<file path="config.mk">
export PLATFORM = asap7
export DESIGN_NAME = display_bin_7seg_flat
export DESIGN_NICKNAME = d
export VERILOG_FILES = /design/src/rtl/display_bin_7seg_pkg.sv /design/src/rtl/display_bin_7seg_if.sv /design/src/rtl/display_bin_7seg_seg7_decoder.sv /design/src/rtl/display_bin_7seg.sv /design/src/flat_wrapper.sv
export SDC_FILE = /design/constraint.sdc
export NUM_CORES = 1
export LEC_CHECK = 0
export ABC_AREA = 1
export BUFFER_PORTS_ARGS = -buffer_cell BUFx2_ASAP7_75t_R
export CAP_MARGIN = 20
export CORE_MARGIN = 2.5
export CORE_UTILIZATION = 60
export CORNER = BC
export CTS_CLUSTER_DIAMETER = 50
export CTS_CLUSTER_SIZE = 25
export DETAILED_ROUTE_END_ITERATION = 12
export MAX_ROUTING_LAYER = M5
export PLACE_DENSITY = 0.86
export SLEW_MARGIN = 20
export SYNTH_ARGS = -nofsm -noshare
export SYNTH_HDL_FRONTEND = slang
export SYNTH_SLANG_ARGS = --single-unit
export TNS_END_PERCENT = 5
</file>
<file path="constraint.sdc">
# times in ps, capacitances in fF
create_clock -name clk -period 490 [get_ports clk]
set_input_delay 98 -clock clk [delete_from_list [all_inputs] [get_ports clk]]
set_output_delay 98 -clock clk [all_outputs]
set_load 5 [all_outputs]
</file>
<file path="src/rtl/display_bin_7seg_pkg.sv">
// ---------------------------------------------------------------------------
// display_bin_7seg_pkg
// Shared definitions for the binary-to-decimal 7-segment display block:
// active-low segment codes for the decimal digits, anode patterns, the
// digit-slot state type, and a helper that splits a 0..15 value into
// decimal tens/ones digits.
// ---------------------------------------------------------------------------
package display_bin_7seg_pkg;

    // Segment codes are {g,f,e,d,c,b,a}, active-low (0 = lit)
    localparam logic [6:0] SEG_BLANK = 7'h7F;
    localparam logic [6:0] SEG_0     = 7'h40;
    localparam logic [6:0] SEG_1     = 7'h79;
    localparam logic [6:0] SEG_2     = 7'h24;
    localparam logic [6:0] SEG_3     = 7'h30;
    localparam logic [6:0] SEG_4     = 7'h19;
    localparam logic [6:0] SEG_5     = 7'h12;
    localparam logic [6:0] SEG_6     = 7'h02;
    localparam logic [6:0] SEG_7     = 7'h78;
    localparam logic [6:0] SEG_8     = 7'h00;
    localparam logic [6:0] SEG_9     = 7'h10;

    // Anode patterns, active-low; bit 0 is the rightmost digit
    localparam logic [3:0] AN_OFF  = 4'hF;
    localparam logic [3:0] AN_ONES = 4'b1110;
    localparam logic [3:0] AN_TENS = 4'b1101;

    // Four equal time slots; only the first two drive a digit, which keeps
    // each digit at a constant quarter duty cycle
    typedef enum logic [1:0] {
        S0_ONES = 2'd0,
        S1_TENS = 2'd1,
        S2_IDLE = 2'd2,
        S3_IDLE = 2'd3
    } slot_t;

    typedef struct packed {
        logic       tens;
        logic [3:0] ones;
    } digits_t;

    // Advance to the following slot, wrapping after the last idle slot
    function automatic slot_t nextSlot(input slot_t s);
        slot_t n;
        n = S0_ONES;
        case (s)
            S0_ONES: n = S1_TENS;
            S1_TENS: n = S2_IDLE;
            S2_IDLE: n = S3_IDLE;
            default: n = S0_ONES;
        endcase
        return n;
    endfunction

    // A 4-bit value never exceeds 15, so the tens digit is a single bit
    function automatic digits_t splitDigits(input logic [3:0] value);
        digits_t d;
        d.tens = (value >= 4'd10);
        d.ones = d.tens ? (value - 4'd10) : value;
        return d;
    endfunction

endpackage

</file>
<file path="src/rtl/display_bin_7seg_if.sv">
// ---------------------------------------------------------------------------
// display_bin_7seg_if
// Bundles the decoder-facing value input and the display pin outputs.
//   bin : 4-bit binary value from the Gray decoder
//   seg : segments {g,f,e,d,c,b,a}, active-low
//   an  : digit anodes, active-low, an[0] = rightmost digit
//   dp  : decimal point, active-low (held off)
// master: the side producing bin and watching the pins
// slave : the display driver
// ---------------------------------------------------------------------------
interface display_bin_7seg_if;

    logic [3:0] bin;
    logic [6:0] seg;
    logic [3:0] an;
    logic       dp;

    modport master (
        output bin,
        input  seg,
        input  an,
        input  dp
    );

    modport slave (
        input  bin,
        output seg,
        output an,
        output dp
    );

endinterface

</file>
<file path="src/rtl/display_bin_7seg_seg7_decoder.sv">
// ---------------------------------------------------------------------------
// seg7_decoder
// Combinational decimal digit to active-low 7-segment pattern.
//   i_digit : digit 0..9 (codes above 9 give a dark display)
//   o_seg   : segments {g,f,e,d,c,b,a}, active-low
// ---------------------------------------------------------------------------
module seg7_decoder
    import display_bin_7seg_pkg::*;
(
    input  logic [3:0] i_digit,
    output logic [6:0] o_seg
);

    // Standard digit table; anything outside 0..9 stays dark rather than
    // showing a misleading pattern
    always_comb begin
        o_seg = SEG_BLANK;
        case (i_digit)
            4'd0:    o_seg = SEG_0;
            4'd1:    o_seg = SEG_1;
            4'd2:    o_seg = SEG_2;
            4'd3:    o_seg = SEG_3;
            4'd4:    o_seg = SEG_4;
            4'd5:    o_seg = SEG_5;
            4'd6:    o_seg = SEG_6;
            4'd7:    o_seg = SEG_7;
            4'd8:    o_seg = SEG_8;
            4'd9:    o_seg = SEG_9;
            default: o_seg = SEG_BLANK;
        endcase
    end

endmodule

</file>
<file path="src/rtl/display_bin_7seg.sv">
// ---------------------------------------------------------------------------
// display_bin_7seg
// Shows a 4-bit binary value as a decimal number 0..15 on a 4-digit
// common-anode 7-segment display. The input is sampled at a slow rate so
// the digits do not flicker, then the two used digits are time-multiplexed
// with a dark gap at the start of every slot to suppress ghosting.
//   clk   : system clock
//   rst_n : asynchronous reset, active-low
//   disp  : slave side of display_bin_7seg_if (bin in; seg/an/dp out)
// ---------------------------------------------------------------------------
module display_bin_7seg
    import display_bin_7seg_pkg::*;
#(
    parameter int unsigned SAMPLE_LIMIT  = 24_999_999,
    parameter int unsigned REFRESH_LIMIT = 99_999,
    parameter int unsigned BLANK_CYCLES  = 1_000,
    parameter bit          BLANK_LEADING = 1'b1
)(
    input  logic              clk,
    input  logic              rst_n,
    display_bin_7seg_if.slave disp
);

    localparam int SAMPLE_W  = (SAMPLE_LIMIT  > 0) ? $clog2(SAMPLE_LIMIT  + 1) : 1;
    localparam int REFRESH_W = (REFRESH_LIMIT > 0) ? $clog2(REFRESH_LIMIT + 1) : 1;

    logic [SAMPLE_W-1:0]  r_sampleCnt;
    logic [3:0]           r_shown;
    logic [REFRESH_W-1:0] r_refreshCnt;
    slot_t                r_slot;
    logic [6:0]           r_seg;
    logic [3:0]           r_an;

    digits_t              w_digits;
    logic                 w_blank;
    logic [3:0]           w_anNext;
    logic [3:0]           w_digit;
    logic [6:0]           w_segDigit;

    // Slow sampler: the displayed value only changes once per sample period,
    // captured on the same edge the counter wraps
    always_ff @(posedge clk or negedge rst_n) begin
        if (!rst_n) begin
            r_sampleCnt <= '0;
            r_shown     <= 4'd0;
        end else if (r_sampleCnt == SAMPLE_W'(SAMPLE_LIMIT)) begin
            r_sampleCnt <= '0;
            r_shown     <= disp.bin;
        end else begin
            r_sampleCnt <= r_sampleCnt + SAMPLE_W'(1);
        end
    end

    assign w_digits = splitDigits(r_shown);
    assign w_blank  = (r_refreshCnt < REFRESH_W'(BLANK_CYCLES));

    // Pick the anode and digit for the current slot. A slot boundary always
    // falls inside the dark window, so a freshly captured value never
    // appears half-way through a digit's on-time.
    always_comb begin
        w_anNext = AN_OFF;
        w_digit  = 4'd0;
        if (!w_blank) begin
            case (r_slot)
                S0_ONES: begin
                    w_anNext = AN_ONES;
                    w_digit  = w_digits.ones;
                end
                S1_TENS: begin
                    if (w_digits.tens || !BLANK_LEADING) begin
                        w_anNext = AN_TENS;
                        w_digit  = {3'b000, w_digits.tens};
                    end
                end
                default: begin
                    w_anNext = AN_OFF;
                end
            endcase
        end
    end

    seg7_decoder u_seg7 (
        .i_digit (w_digit),
        .o_seg   (w_segDigit)
    );

    // Scan state machine: slot timer, slot sequencing and the registered pin
    // drivers. Reset darkens the pins immediately and restarts at the ones
    // slot inside its dark window.
    always_ff @(posedge clk or negedge rst_n) begin
        if (!rst_n) begin
            r_refreshCnt <= '0;
            r_slot       <= S0_ONES;
            r_an         <= AN_OFF;
            r_seg        <= SEG_BLANK;
        end else begin
            if (r_refreshCnt == REFRESH_W'(REFRESH_LIMIT)) begin
                r_refreshCnt <= '0;
                r_slot       <= nextSlot(r_slot);
            end else begin
                r_refreshCnt <= r_refreshCnt + REFRESH_W'(1);
            end
            r_an  <= w_anNext;
            r_seg <= (w_anNext == AN_OFF) ? SEG_BLANK : w_segDigit;
        end
    end

    assign disp.seg = r_seg;
    assign disp.an  = r_an;
    assign disp.dp  = 1'b1;

endmodule
</file>
<file path="src/flat_wrapper.sv">
// flat-port wrapper written by rule: the top's interface ports become plain ports
module display_bin_7seg_flat import display_bin_7seg_pkg::*;
#(
    parameter int unsigned SAMPLE_LIMIT  = 24_999_999,
    parameter int unsigned REFRESH_LIMIT = 99_999,
    parameter int unsigned BLANK_CYCLES  = 1_000,
    parameter bit          BLANK_LEADING = 1'b1
)
  (clk, rst_n, disp_bin, disp_seg, disp_an, disp_dp);
  display_bin_7seg_if disp_i ();
  input  logic clk;
  input  logic rst_n;
  input wire logic [$bits(disp_i.bin)-1:0] disp_bin;
  output wire logic [$bits(disp_i.seg)-1:0] disp_seg;
  output wire logic [$bits(disp_i.an)-1:0] disp_an;
  output wire logic [$bits(disp_i.dp)-1:0] disp_dp;
  assign disp_i.bin = disp_bin;
  assign disp_seg = disp_i.seg;
  assign disp_an = disp_i.an;
  assign disp_dp = disp_i.dp;
  display_bin_7seg #(.SAMPLE_LIMIT(SAMPLE_LIMIT), .REFRESH_LIMIT(REFRESH_LIMIT), .BLANK_CYCLES(BLANK_CYCLES), .BLANK_LEADING(BLANK_LEADING)) u_core (.clk(clk), .rst_n(rst_n), .disp(disp_i));
endmodule
</file>
==> After elaboration in Yosys (flattened, before gate mapping) <==
Memory sizes are Yosys's and may differ from the RTL's.
Cells that the tools add are included.
{ "op_classes": {"reduce_logical": 1, "n_mux": 11, "order_cmp": 2, "n_addsub": 3, "eq_ne": 5} }
{ "ops": {"columns": ["op", "count"], "rows": [
  ["$add A25 B1 Y25 const B", 1],
  ["$eq A25 B25 Y1 const B", 1],
  ["$mux W25", 1],
  ["$add A17 B1 Y17 const B", 1],
  ["$eq A17 B17 Y1 const B", 1],
  ["$lt A17 B10 Y1 const B", 1],
  ["$mux W17", 1],
  ["$pmux W4 S2", 2],
  ["$mux W4", 3],
  ["$mux W7", 1],
  ["$pmux W2 S3", 1],
  ["$eq A4 B4 Y1 const B", 1],
  ["$ge A4 B4 Y1 const B", 1],
  ["$sub A4 B4 Y4 const B", 1],
  ["$eq A2 B1 Y1 const B", 1],
  ["$eq A2 B2 Y1 const B", 1],
  ["$logic_not A2 Y1", 1],
  ["$mux W2", 1],
  ["$mux W1", 1]
]} }
{ "totals": {"mem_count": 1, "rom_bits": 112, "out_inout_bits": 12, "input_bits": 6, "register_bits": 59, "wordCells": 29} }
{ "mem_list": {"columns": ["name", "words", "word_bits", "rd", "rd_clocked_by_memory_dff", "write_ports", "line", "text"], "rows": [
  ["(name not given)", 16, 7, 1, 0, 0, "display_bin_7seg_seg7_decoder.sv:18", "case (i_digit)"]
]} }

==> Longest topological paths before layout <==
Gate-level depths: netlist of the first run.
{ "logic_depth": {"word_depth": 6, "depth_mapped": 10, "ltp_nobuf": 9} }

==> By module <==
Synthesis of the first run repeated with hierarchy kept, for this count alone.
{ "unflattened": {"cells_unflattened": 414, "hier_area_um2": 55.521} }
{ "by_module_without_submodules": {"columns": ["mod", "cells_each", "area_per_inst_um2", "n_inst", "seq_area_each_um2"], "rows": [
  ["display_bin_7seg", 392, 53.275, 1, 21.608],
  ["seg7_decoder", 22, 2.245, 1, 0.000]
]} }

==> Worst setup path before layout of the first run <==
Ideal clock, no wire load.
{ "synth_path": {"path_type": "reg2reg", "startpoint": "reg u_core.r_sampleCnt[17]", "endpoint": "reg u_core.r_sampleCnt[23]", "slack_ps": 311.4, "t_arrival_ps": 163.9, "path_stages_with_launch": 8, "synth_period_minus_slack_ps": 178.6, "setup_time_ps": 14.7, "cell_sequence": "DFFASRHQNx1 -> NOR2x2 -> NAND2x1 -> NOR2x1 -> NAND2x2 -> NOR2x2 -> NAND2x1 -> XOR2x2"} }
{ "synth_via": {"elab_chain_len": 2, "word_cells_on_any_way": 3, "cone_classes": "add/sub (1); eq/ne (1); mux (1)"} }
{ "synth_rtl": {"columns": ["element", "line", "text"], "rows": [
  ["start: declaration", "display_bin_7seg.sv:27", "logic [SAMPLE_W-1:0] r_sampleCnt;"],
  ["start signal: assignment", "display_bin_7seg.sv:50", "r_sampleCnt <= r_sampleCnt + SAMPLE_W'(1);"],
  ["$add A25 B1 Y25 / $eq A25 B25 Y1 (equally long branches)", "display_bin_7seg.sv:50, display_bin_7seg.sv:46", null],
  ["$mux W25 *", "display_bin_7seg.sv:46", "end else if (r_sampleCnt == SAMPLE_W'(SAMPLE_LIMIT)) begin"]
]} }
Mark *: on every way between the ends. The rest lies on a longest branch, timed or not.
A chain may end at the register's enable or synchronous reset.

==> Worst setup path after layout of the first run <==
{ "layout_path": {"startpoint": "reg u_core.r_sampleCnt[17]", "endpoint": "reg u_core.r_sampleCnt[21]"} }
Same word-level chain as after synthesis.

==> results of run 1 <==
-- state kept, by name (all words and copies together) (netlist names) --
name and count:
u_core.r_refreshCnt 17, u_core.r_sampleCnt 25, u_core.r_shown 4, u_core.disp.seg 7, u_core.r_slot 2, u_core.disp.an 2
-- cell usage after synthesis --
| cell | count |
|---|---|
| XNOR2x2 | 4 |
| NAND2x2 | 8 |
| AND3x2 | 1 |
| DFFASRHQNx1 | 57 |
| OAI21x1 | 20 |
| NOR3x1 | 2 |
| INVx3 | 1 |
| AO31x2 | 1 |
| BUFx6f | 7 |
| OAI22x1 | 3 |
| XOR2x2 | 20 |
| TIEHIx1 | 1 |
| AO21x1 | 6 |
| XOR2x1 | 1 |
| NAND2x1 | 42 |
| OR2x2 | 1 |
| OR3x1 | 1 |
| NAND3x2 | 1 |
| NOR2x2 | 10 |
| AOI21x1 | 11 |
| OA21x2 | 6 |
| OR4x1 | 5 |
| NOR3x2 | 1 |
| NAND3x1 | 6 |
| BUFx3 | 1 |
| INVx4 | 2 |
| AO21x2 | 2 |
| BUFx2 | 3 |
| INVx1 | 48 |
| INVx2 | 6 |
| AND4x1 | 9 |
| NOR2x1 | 49 |
| AND2x2 | 12 |
| AND4x2 | 1 |
| AND2x4 | 4 |
| AND3x1 | 22 |
-- power by group --
group | switching (mW) | leakage [nW] | internal, mW
clock network | 0.0618 | 1.24 | 0.0734
registers | 0 | 6.28 | 0.113
logic | 0.00876 | 23.7 | 0.000704
-- cell type report --
| class | count | area, µm² |
|---|---|---|
| Multi-Input combinational cell | 249 | 27.5 |
| Fill cell | 461 | 26.7 |
| Sequential cell | 57 | 21.6 |
| Inverter | 57 | 2.70 |
| Tie cell | 60 | 2.62 |
| Tap cell | 68 | 1.98 |
| Clock buffer | 14 | 1.55 |
| Timing Repair Buffer | 14 | 1.02 |
| Clock inverter | 1 | 0.0729 |
-- layer usage --
metal / wire (µm) / part of all wire, %
M6: 0 / 0
M4: 54 / 6.9
M5: 17 / 2.2
M7: 0 / 0
M3: 389 / 49
M2: 324 / 41
-- path summary, 6_finish.rpt --
path                                             startpoint                          endpoint  slack (ps)
min                        u_core.r_refreshCnt[0]$_DFF_PN0_  u_core.r_refreshCnt[0]$_DFF_PN0_          36
max reg2reg                u_core.r_sampleCnt[17]$_DFF_PN0_  u_core.r_sampleCnt[21]$_DFF_PN0_         278
min reg2reg                u_core.r_refreshCnt[0]$_DFF_PN0_  u_core.r_refreshCnt[0]$_DFF_PN0_          36
max in group asynchronous                             rst_n       u_core.disp.an[0]$_DFF_PN1_         329
max                        u_core.r_sampleCnt[17]$_DFF_PN0_  u_core.r_sampleCnt[21]$_DFF_PN0_         278
min in group asynchronous                             rst_n  u_core.r_sampleCnt[24]$_DFF_PN0_          91
-- cell families after synthesis --
kind of cell | synth area share (%)
DFF | 40.6
xor gates and xnor gates | 7.57
buffers and inverters | 7.57
other | 0.0823
AOI/OAI and AO/OA | 10.6
and+or+nand+nor | 33.5
-- worst max-delay path, cell delays in order (launching register included) --
cell and delay (ps):
DFFASRHQNx1 62, NAND2x1 22, NOR2x1 13, NAND2x1 12
NOR2x1 11, AND3x1 45, NOR2x1 15, AND2x2 16
-- metrics by stage --
step	power, mW	utilization (%)	worst slack [ps]	cells	area, µm²
final	0.258	68.8	278	520	59.0
after global routing	0.266	68.8	269	520	59.0
after CTS	0.259	68.8	277	520	59.0
after detailed placement	0.126	67.0	280	505	57.4
after global placement	0.126	67.0	282	505	57.4
after floorplan	0.122	-	311	434	55.7
==> results_dict.tcl, run 1 <==
set metrics [dict create \
    yosysTopAreaCell "DFFASRHQNx1" \
    skew_ps 3.88 \
    fin_crit_sh_pct 43.3 \
    cts_buffer_depth 2 \
    use_m3_pct 9.59 \
    whs_ps 36.1 \
    initial_utilization_pct 62.0 \
    diodes 0 \
    cts_tree "done" \
    fp.dieH_um 14.4 \
    syn_avg_cell_area_um2 0.142 \
    numCtsBuffers 9 \
    vias 3154 \
    antenna_left 0 \
    holdPathStages 0 \
    routed_wl_um 786 \
    holdCritPathClass "reg2reg" \
    power_density_nw_per_um2 4360 \
    clkTransAtPathRegs_ps 20 \
    first_global_vias 2981 \
    root_buffer "BUFx2" \
    synth_seq_area_share_pct 40.6 \
    synth-seq-cells 57 \
    tightest_slew_ps 192 \
    final_common_cell "TIEHIx1" \
    cts_setup_buffers 0 \
    grt_pass1_wl_um 1370 \
    synth_top_area_share_pct 40.6 \
    vias_per_cell 6.07 \
    post-route-drc-count 0 \
    p_leak_nw 31.2 \
    hpwlAfterDp_um 619 \
    synthesis.area_um2 53.2 \
    rsz0062_at_grt "no" \
    num_io_pins 18 \
    clock_sinks 57 \
    hold_buffers 0 \
    use_m2_pct 11.3 \
    drtIter0Drc 99 \
    cp_max_fo 11 \
    port_buffers 14 \
    hold_viol 0 \
    fin_tns_setup_ps 0 \
    ys_types 36 \
    finalNetCount 454 \
    die_area_um2 208 \
    maxCapViolCount 0 \
    cts_resized 0 \
    worstPathArrival_ps 243 \
    synthCells 375 \
    slew_headroom_pct 40.1 \
    grt.total_usage_pct 6.35 \
    vdd_drop_max_mv 1.30 \
    clock_latency_ps 45 \
    grt-ovfl-total 0 \
    path_class "reg2reg" \
    cp.required_ps 521 \
    crit_path_end_kind "flop" \
    r2r_cells 7 \
    use_m4_pct 1.39 \
    drv_slew 0 \
    fp.coreArea_um2 85.8 \
    layout_common_cells "60 x TIEHIx1, 57 x DFFASRHQNx1, 49 x NOR2x1, 48 x INVx1, 42 x NAND2x1" \
    startpoint_type "flop" \
    grt_most_used_layer "M2" \
    setup_viol 0 \
    first_pass_iters 3 \
    gp_congestion 0.656 \
    synthTopCellsByArea "DFFASRHQNx1 41%, NOR2x1 8.1%, NAND2x1 6.9%, XOR2x2 6.0%, OAI21x1 4.4%" \
    htreeDepth 3 \
    die_w_um 14.4 \
    post_drt_wl_per_cell_um 1.51 \
    yosysWarnings 1 \
    max_clock_freq_mhz 4720 \
    areaGrowthSynthToFinish_pct 11.1 \
    status "finished, final reports clean" \
    fp-row-count 34 \
    grt_max_degree 58 \
    min_period_ps 212 \
    drive_gt1_share_pct 24.3 \
]
(Power assumes the default switching activity.)
==> run 2: changes to the inputs <==
- CORE_UTILIZATION: 60 -> 56
- PLACE_DENSITY: 0.86 -> 0.85
- clock period: 490 -> 190 ps (I/O delays scaled with it)
==> run 2 against run 1 <==
Global-route usage up 0.32 points. Register-to-register slack got worse by 270 ps. Final cell count up 6.5%. Via count up 6.0%. Clock power increased to 2.8 times the previous value. Setup slack worse by 270 ps.
==> results_dict.tcl, run 2 (same netlist as run 1, synthesis figures left out) <==
set metrics [dict create \
    wl_m4_um 68 \
    areaGrowthSynthToFinish_pct 16.8 \
    initial_utilization_pct 58.2 \
    setup_viol 0 \
    cts_tree "done" \
    grt_max_degree 31 \
    numCtsBuffers 9 \
    path_cells "OR2x2 > NAND2x1 > NOR2x1 > OAI21x1 > NOR2x2 > NOR2x1 > AO21x2" \
    maxCapViolCount 0 \
    worstHoldStart "disp_bin[1]" \
    holdCritPathClass "in2reg" \
    skew_ps 4.11 \
    num-fill-cells 444 \
    fp.dieH_um 14.7 \
    wl_m3_um 459 \
    worstPathArrival_ps 219 \
    finalNonFillerCells 554 \
    grt.total_usage_pct 6.68 \
    first_global_vias 3181 \
    dp.cells 531 \
    port_buffers 14 \
    clock_latency_ps 46 \
    crit_path_start "u_core.r_shown[1]$_DFFE_PN0P_" \
    htreeDepth 3 \
    drive_gt1_share_pct 29.8 \
    rsz0062_at_grt "yes" \
    routed_wl_um 876 \
    finalNetCount 485 \
    vias 3342 \
    num_io_pins 18 \
    status "finished, final reports clean" \
    tightest_slew_ps 75.1 \
    top_register "u_core.r_sampleCnt" \
    first_pass_iters 4 \
    gp_congestion 0.629 \
    critical_path_buf_inv_count 0 \
    power_density_nw_per_um2 11100 \
    final_common_cell "TIEHIx1" \
    slew_headroom_pct 76.5 \
    startpoint_type "flop" \
    cp_max_fo 6 \
    timing.rr.start "u_core.r_shown[1]$_DFFE_PN0P_" \
    grt_pass1_wl_um 1460 \
    post_drt_wl_per_cell_um 1.58 \
    fp.coreArea_um2 91.3 \
    slowest_delay_ps 63 \
    grt-ovfl-total 0 \
    die_w_um 14.7 \
    cts_buffer_depth 2 \
    p_leak_nw 35.7 \
    cp.required_ps 223 \
    fin_crit_sh_pct 97.7 \
    die_area_um2 217 \
    clkTransAtPathRegs_ps 24 \
    whs_ps 4.20 \
    hold_viol 0 \
    critPathTopFamily "simple AND/OR/NAND/NOR gates" \
    path_class "reg2reg" \
    crit_path_end_kind "flop" \
    max_clock_freq_mhz 5390 \
    min_period_ps 186 \
    p_total_mw 0.691 \
    vias_per_cell 6.03 \
    vdd_drop_max_mv 5.20 \
    placed_area_um2 59.6 \
    post-route-drc-count 0 \
    hpwlAfterDp_um 694 \
    drv_slew 0 \
    cpMostUsedCell "NOR2x1" \
    drtIter0Drc 75 \
    antenna_left 0 \
    largest_reg_flops 25 \
    fp-row-count 35 \
    diodes 0 \
    wl_m2_um 329 \
    final_area_um2 62.1 \
    cpMaxStageDelayCell "DFFASRHQNx1" \
    final_util_pct 68.0 \
    layout_common_cells "60 x TIEHIx1, 57 x DFFASRHQNx1, 49 x NOR2x1, 48 x INVx1, 41 x NAND2x1" \
    clock_sinks 57 \
    root_buffer "BUFx2" \
]
-- run 2: cell types whose count changed in the layout (fill, tap and decap cells not counted), sizes merged --
cell	delta
INV	+3
BUF	+29
-- run 2: report_power, final --
| group | switching [mW] | leakage (nW) | internal, mW |
|---|---|---|---|
| registers | 0 | 6.28 | 0.290 |
| logic | 0.0236 | 28.0 | 0.00391 |
| clock network | 0.190 | 1.35 | 0.183 |
| total | 0.213 | 35.7 | 0.478 |
-- run 2: cell type report --
class | instances | area (µm²) | area share (%)
Clock inverter | 4 | 0.365 | 0.587
Tap cell | 70 | 2.04 | 3.29
Clock buffer | 12 | 1.36 | 2.18
Tie cell | 60 | 2.62 | 4.23
Multi-Input combinational cell | 249 | 27.7 | 44.6
Timing Repair Buffer | 45 | 3.75 | 6.03
Inverter | 57 | 2.70 | 4.34
Sequential cell | 57 | 21.6 | 34.8
-- run 2: worst paths after layout --
path / depth (start not counted) / endpoint / slack (ps)
max in group asynchronous: 3 / u_core.r_sampleCnt[5]$_DFF_PN0_ / 117
min in group asynchronous: 2 / u_core.r_shown[0]$_DFFE_PN0P_ / 7
worst max-delay path: 7 / u_core.disp.seg[1]$_DFF_PN1_ / 4
worst max register to register: 7 / u_core.disp.seg[1]$_DFF_PN1_ / 4
worst min-delay path: 3 / u_core.r_shown[1]$_DFFE_PN0P_ / 4
worst min register to register: 0 / u_core.r_refreshCnt[0]$_DFF_PN0_ / 36
-- run 2: metal layers --
layer	GRT usage [%]	up-vias	share of wire [%]
M5	1.35	0	2.2
M3	10.5	158	52
M1	-	1320	-
M6	-	0	0
M4	1.54	20	7.8
M7	-	-	0
M2	11.4	1844	38
-- run 2: worst min-delay path, delay by kind of cell --
kind                   cells  cell delay (ps)
AOI/OAI and AO/OA          1                6
and+or+nand+nor            1                8
buffers and inverters      1               11
-- run 2: what timing repair did --
item / CTS / global route
hold buffers: 1 / 2
endpoints found under the hold margin: 11 / 2
gates resized for setup: 0 / 2
endpoints found under the setup margin: 0 / 5
setup buffers: 0 / 4
-- run 2: stage by stage --
stage	setup WS [ps]	setup TNS [ps]
after floorplan	11.4	0
after global placement	8.82	0
after detailed placement	6.34	0
after CTS	2.28	0
after global routing	-0.598	-0.983
final	4.40	0
==> run 3: changes to the inputs <==
- PLACE_DENSITY: 0.85 -> 0.84
- SYNTH_HIERARCHICAL: unset -> 1
- SYNTH_MINIMUM_KEEP_SIZE: unset -> 0
==> run 3 against run 2 <==
Largest power group unchanged. First-iteration DRC count fell by 12%. Die area increased by 2.9%. Clock power is 12% higher. Sequential cell count did not move. Fmax fell by 11%. Cell area increased by 9.0%. Synthesized cell count up 10%. Worst hold slack improved by 0.36 ps. Utilization up 2.5 points. The flow now finishes with violations (setup timing).
==> results_dict.tcl, run 3 <==
set metrics [dict create \
    yosysTopAreaCell "DFFASRHQNx1" \
    hpwlAfterDp_um 779 \
    drtIter0Drc 66 \
    wl_m3_um 526 \
    maxCapViolCount 0 \
    hold_viol 0 \
    cp_max_fo 6 \
    pwr-share-clk_pct 56.7 \
    worstPathArrival_ps 242 \
    finalNetCount 552 \
    die_area_um2 224 \
    yosysMostFrequentCell "NOR2x1" \
    antenna_left 0 \
    rsz0062_at_grt "yes" \
    ys_types 33 \
    numCtsBuffers 9 \
    fp.coreArea_um2 96.1 \
    wl_m2_um 351 \
    setup_ws_ps -19.6 \
    cp.required_ps 222 \
    yosysWarnings 34 \
    min_period_ps 210 \
    synthTopCellsByArea "DFFASRHQNx1 39%, NOR2x1 12%, NAND2x1 10%, XOR2x2 5.2%, OAI21x1 5.0%" \
    slowest_delay_ps 47 \
    vdd_drop_max_mv 6.25 \
    synth_seq_area_share_pct 38.9 \
    ys.flop_type "DFFASRHQNx1" \
    tightest_slew_ps 104 \
    clkTransAtPathRegs_ps 24 \
    grt_max_degree 29 \
    grt-ovfl-total 0 \
    vias 3700 \
    fp.dieH_um 15.0 \
    drv_slew 0 \
    critPathTopFamily "simple AND/OR/NAND/NOR gates" \
    startpoint_type "flop" \
    syn_avg_cell_area_um2 0.134 \
    cpMaxStageDelayCell "DFFASRHQNx1" \
    power_density_nw_per_um2 10800 \
    fin_crit_sh_pct 110 \
    async_flop_share_pct 100 \
    skew_ps 3.96 \
    synth-seq-cells 57 \
    final_common_cell "NOR2x1" \
    htreeDepth 3 \
    areaGrowthSynthToFinish_pct 22.0 \
    swShare_pct 28.0 \
    top_register "u_core/r_sampleCnt" \
    cts_buffer_depth 2 \
    post_drt_wl_per_cell_um 1.53 \
    diodes 0 \
    synthCells 414 \
    first_global_vias 3490 \
    num_io_pins 18 \
    gp_congestion 0.563 \
    slew_headroom_pct 67.5 \
    grt.total_usage_pct 6.95 \
    p_sw_mw 0.206 \
    fin_tns_setup_ps -122 \
    max_clock_freq_mhz 4770 \
    drive_gt1_share_pct 29.0 \
    violations "setup timing" \
    comb_power_share_pct 3.7 \
    wl_m4_um 54 \
    r2r_slack_ps -20 \
    layout_common_cells "73 x NOR2x1, 62 x NAND2x1, 60 x TIEHIx1, 57 x DFFASRHQNx1, 54 x BUFx3" \
    ys_top_cells_by_count "75 x NOR2x1, 64 x NAND2x1, 57 x DFFASRHQNx1, 54 x INVx1, 24 x OAI21x1" \
    p_int_mw 0.527 \
    vias_per_cell 5.94 \
    path_class "reg2reg" \
    crit_path_end_kind "flop" \
    routed_wl_um 956 \
    post-route-drc-count 0 \
    setup_viol 7 \
    die_w_um 15.0 \
    largest_reg_flops 25 \
    final_area_um2 67.7 \
    seqPwrFrac_pct 39.6 \
    root_buffer "BUFx2" \
    fp-row-count 36 \
    grt_pass1_wl_um 1600 \
    synthesis.area_um2 55.5 \
    holdCritPathClass "in2async" \
    port_buffers 14 \
    p_leak_nw 40.7 \
    clock_latency_ps 46 \
    clock_sinks 57 \
    path_cells "NAND2x1 > AND4x1 > OAI21x1 > BUFx6f > INVx6 > AND2x4 > NOR2x2 > NOR2x2 > XOR2x1 > INVx1 > OAI21x1" \
    initial_utilization_pct 57.8 \
    critical_path_buf_inv_count 3 \
    placed_area_um2 65.1 \
    cts_tree "done" \
    first_pass_iters 3 \
    status "complete, but fails checks" \
    synth_top_area_share_pct 38.9 \
]
==> run 3: per-layer routing <==
layer  vias to the layer above  GRT usage [%]  part of all wire, %
M3                         147           11.9                   55
M7                           -              -                    0
M2                        2047           11.0                   37
M6                           0              -                    0
M5                           0           1.64                  2.5
M4                          21           1.09                  5.6
M1                        1485              -                    -
==> run 3: through the flow <==
stage                     instances  hold slack [ps]  setup slack [ps]  total power [mW]  utilization (%)
after CTS                       621             5.50             -18.5             0.733             70.2
final                           623             4.57             -19.6             0.733             70.5
after detailed placement        603             38.0             -17.2             0.327             67.8
after global placement          603             36.8             -14.7             0.326             67.8
after global routing            623             3.60             -27.6             0.753             70.5
after floorplan                 473             12.2             -41.3             0.314                -
==> run 3: kinds of logic (layout without fill, tap and decap cells) <==
| family | Yosys count | after routing | synth area share [%] |
|---|---|---|---|
| other | 1 | 60 | 0.0788 |
| AND/OR/NAND/NOR | 212 | 212 | 37.2 |
| buffers and inverters | 69 | 147 | 6.49 |
| XOR/XNOR | 25 | 25 | 7.25 |
| AO/OA/AOI/OAI | 50 | 50 | 10.1 |
| flip-flops | 57 | 57 | 38.9 |
==> run 3: what timing repair did <==
action                                  in CTS  in global routing
setup buffers                                2                  2
endpoints found under the setup margin       9                 16
hold buffers                                 0                  0
gates resized for setup                      6                  3
gates cloned                                 0                  0
hold endpoints to repair                     0                  0
pin swaps                                    6                  6
==> run 3: area by class of cell <==
class | count | area, µm²
inverters | 61 | 2.90
tie cells | 60 | 2.62
well taps | 72 | 2.10
repair buffers | 70 | 6.04
clock inverters | 2 | 0.160
clock buffers | 14 | 1.76
fillers | 486 | 28.3
multi-input cells | 287 | 30.5
flip-flops and latches | 57 | 21.6
==> run 3: worst register-to-register path: cells and delay by family (launching register included) <==
| kind | cells | stage delay, ps |
|---|---|---|
| simple gates | 5 | 81 |
| buf+inv | 3 | 33 |
| xor+xnor | 1 | 16 |
| flops | 1 | 47 |
| compound gates | 2 | 20 |
==> run 3: path summary, 6_finish.rpt <==
kind | cells after the start | endpoint | from
min in group clk | 3 | u_core/r_shown[2]$_DFFE_PN0P_ | disp_bin[2]
worst min register to register | 0 | u_core/r_refreshCnt[0]$_DFF_PN0_ | u_core/r_refreshCnt[0]$_DFF_PN0_
worst min-delay path | 1 | u_core/r_refreshCnt[14]$_DFF_PN0_ | rst_n
worst max-delay path | 11 | u_core/disp.seg[0]$_DFF_PN1_ | u_core/r_refreshCnt[3]$_DFF_PN0_
worst max register to register | 11 | u_core/disp.seg[0]$_DFF_PN1_ | u_core/r_refreshCnt[3]$_DFF_PN0_
max in group asynchronous | 2 | u_core/r_sampleCnt[12]$_DFF_PN0_ | rst_n
==> run 3: power groups by stage <==
stage	logic, mW	clock network (mW)	registers, mW
after floorplan	0.0136	0	0.300
after global placement	0.0262	0	0.300
after detailed placement	0.0263	0	0.300
after CTS	0.0264	0.416	0.290
after global routing	0.0290	0.434	0.290
final	0.0268	0.416	0.290
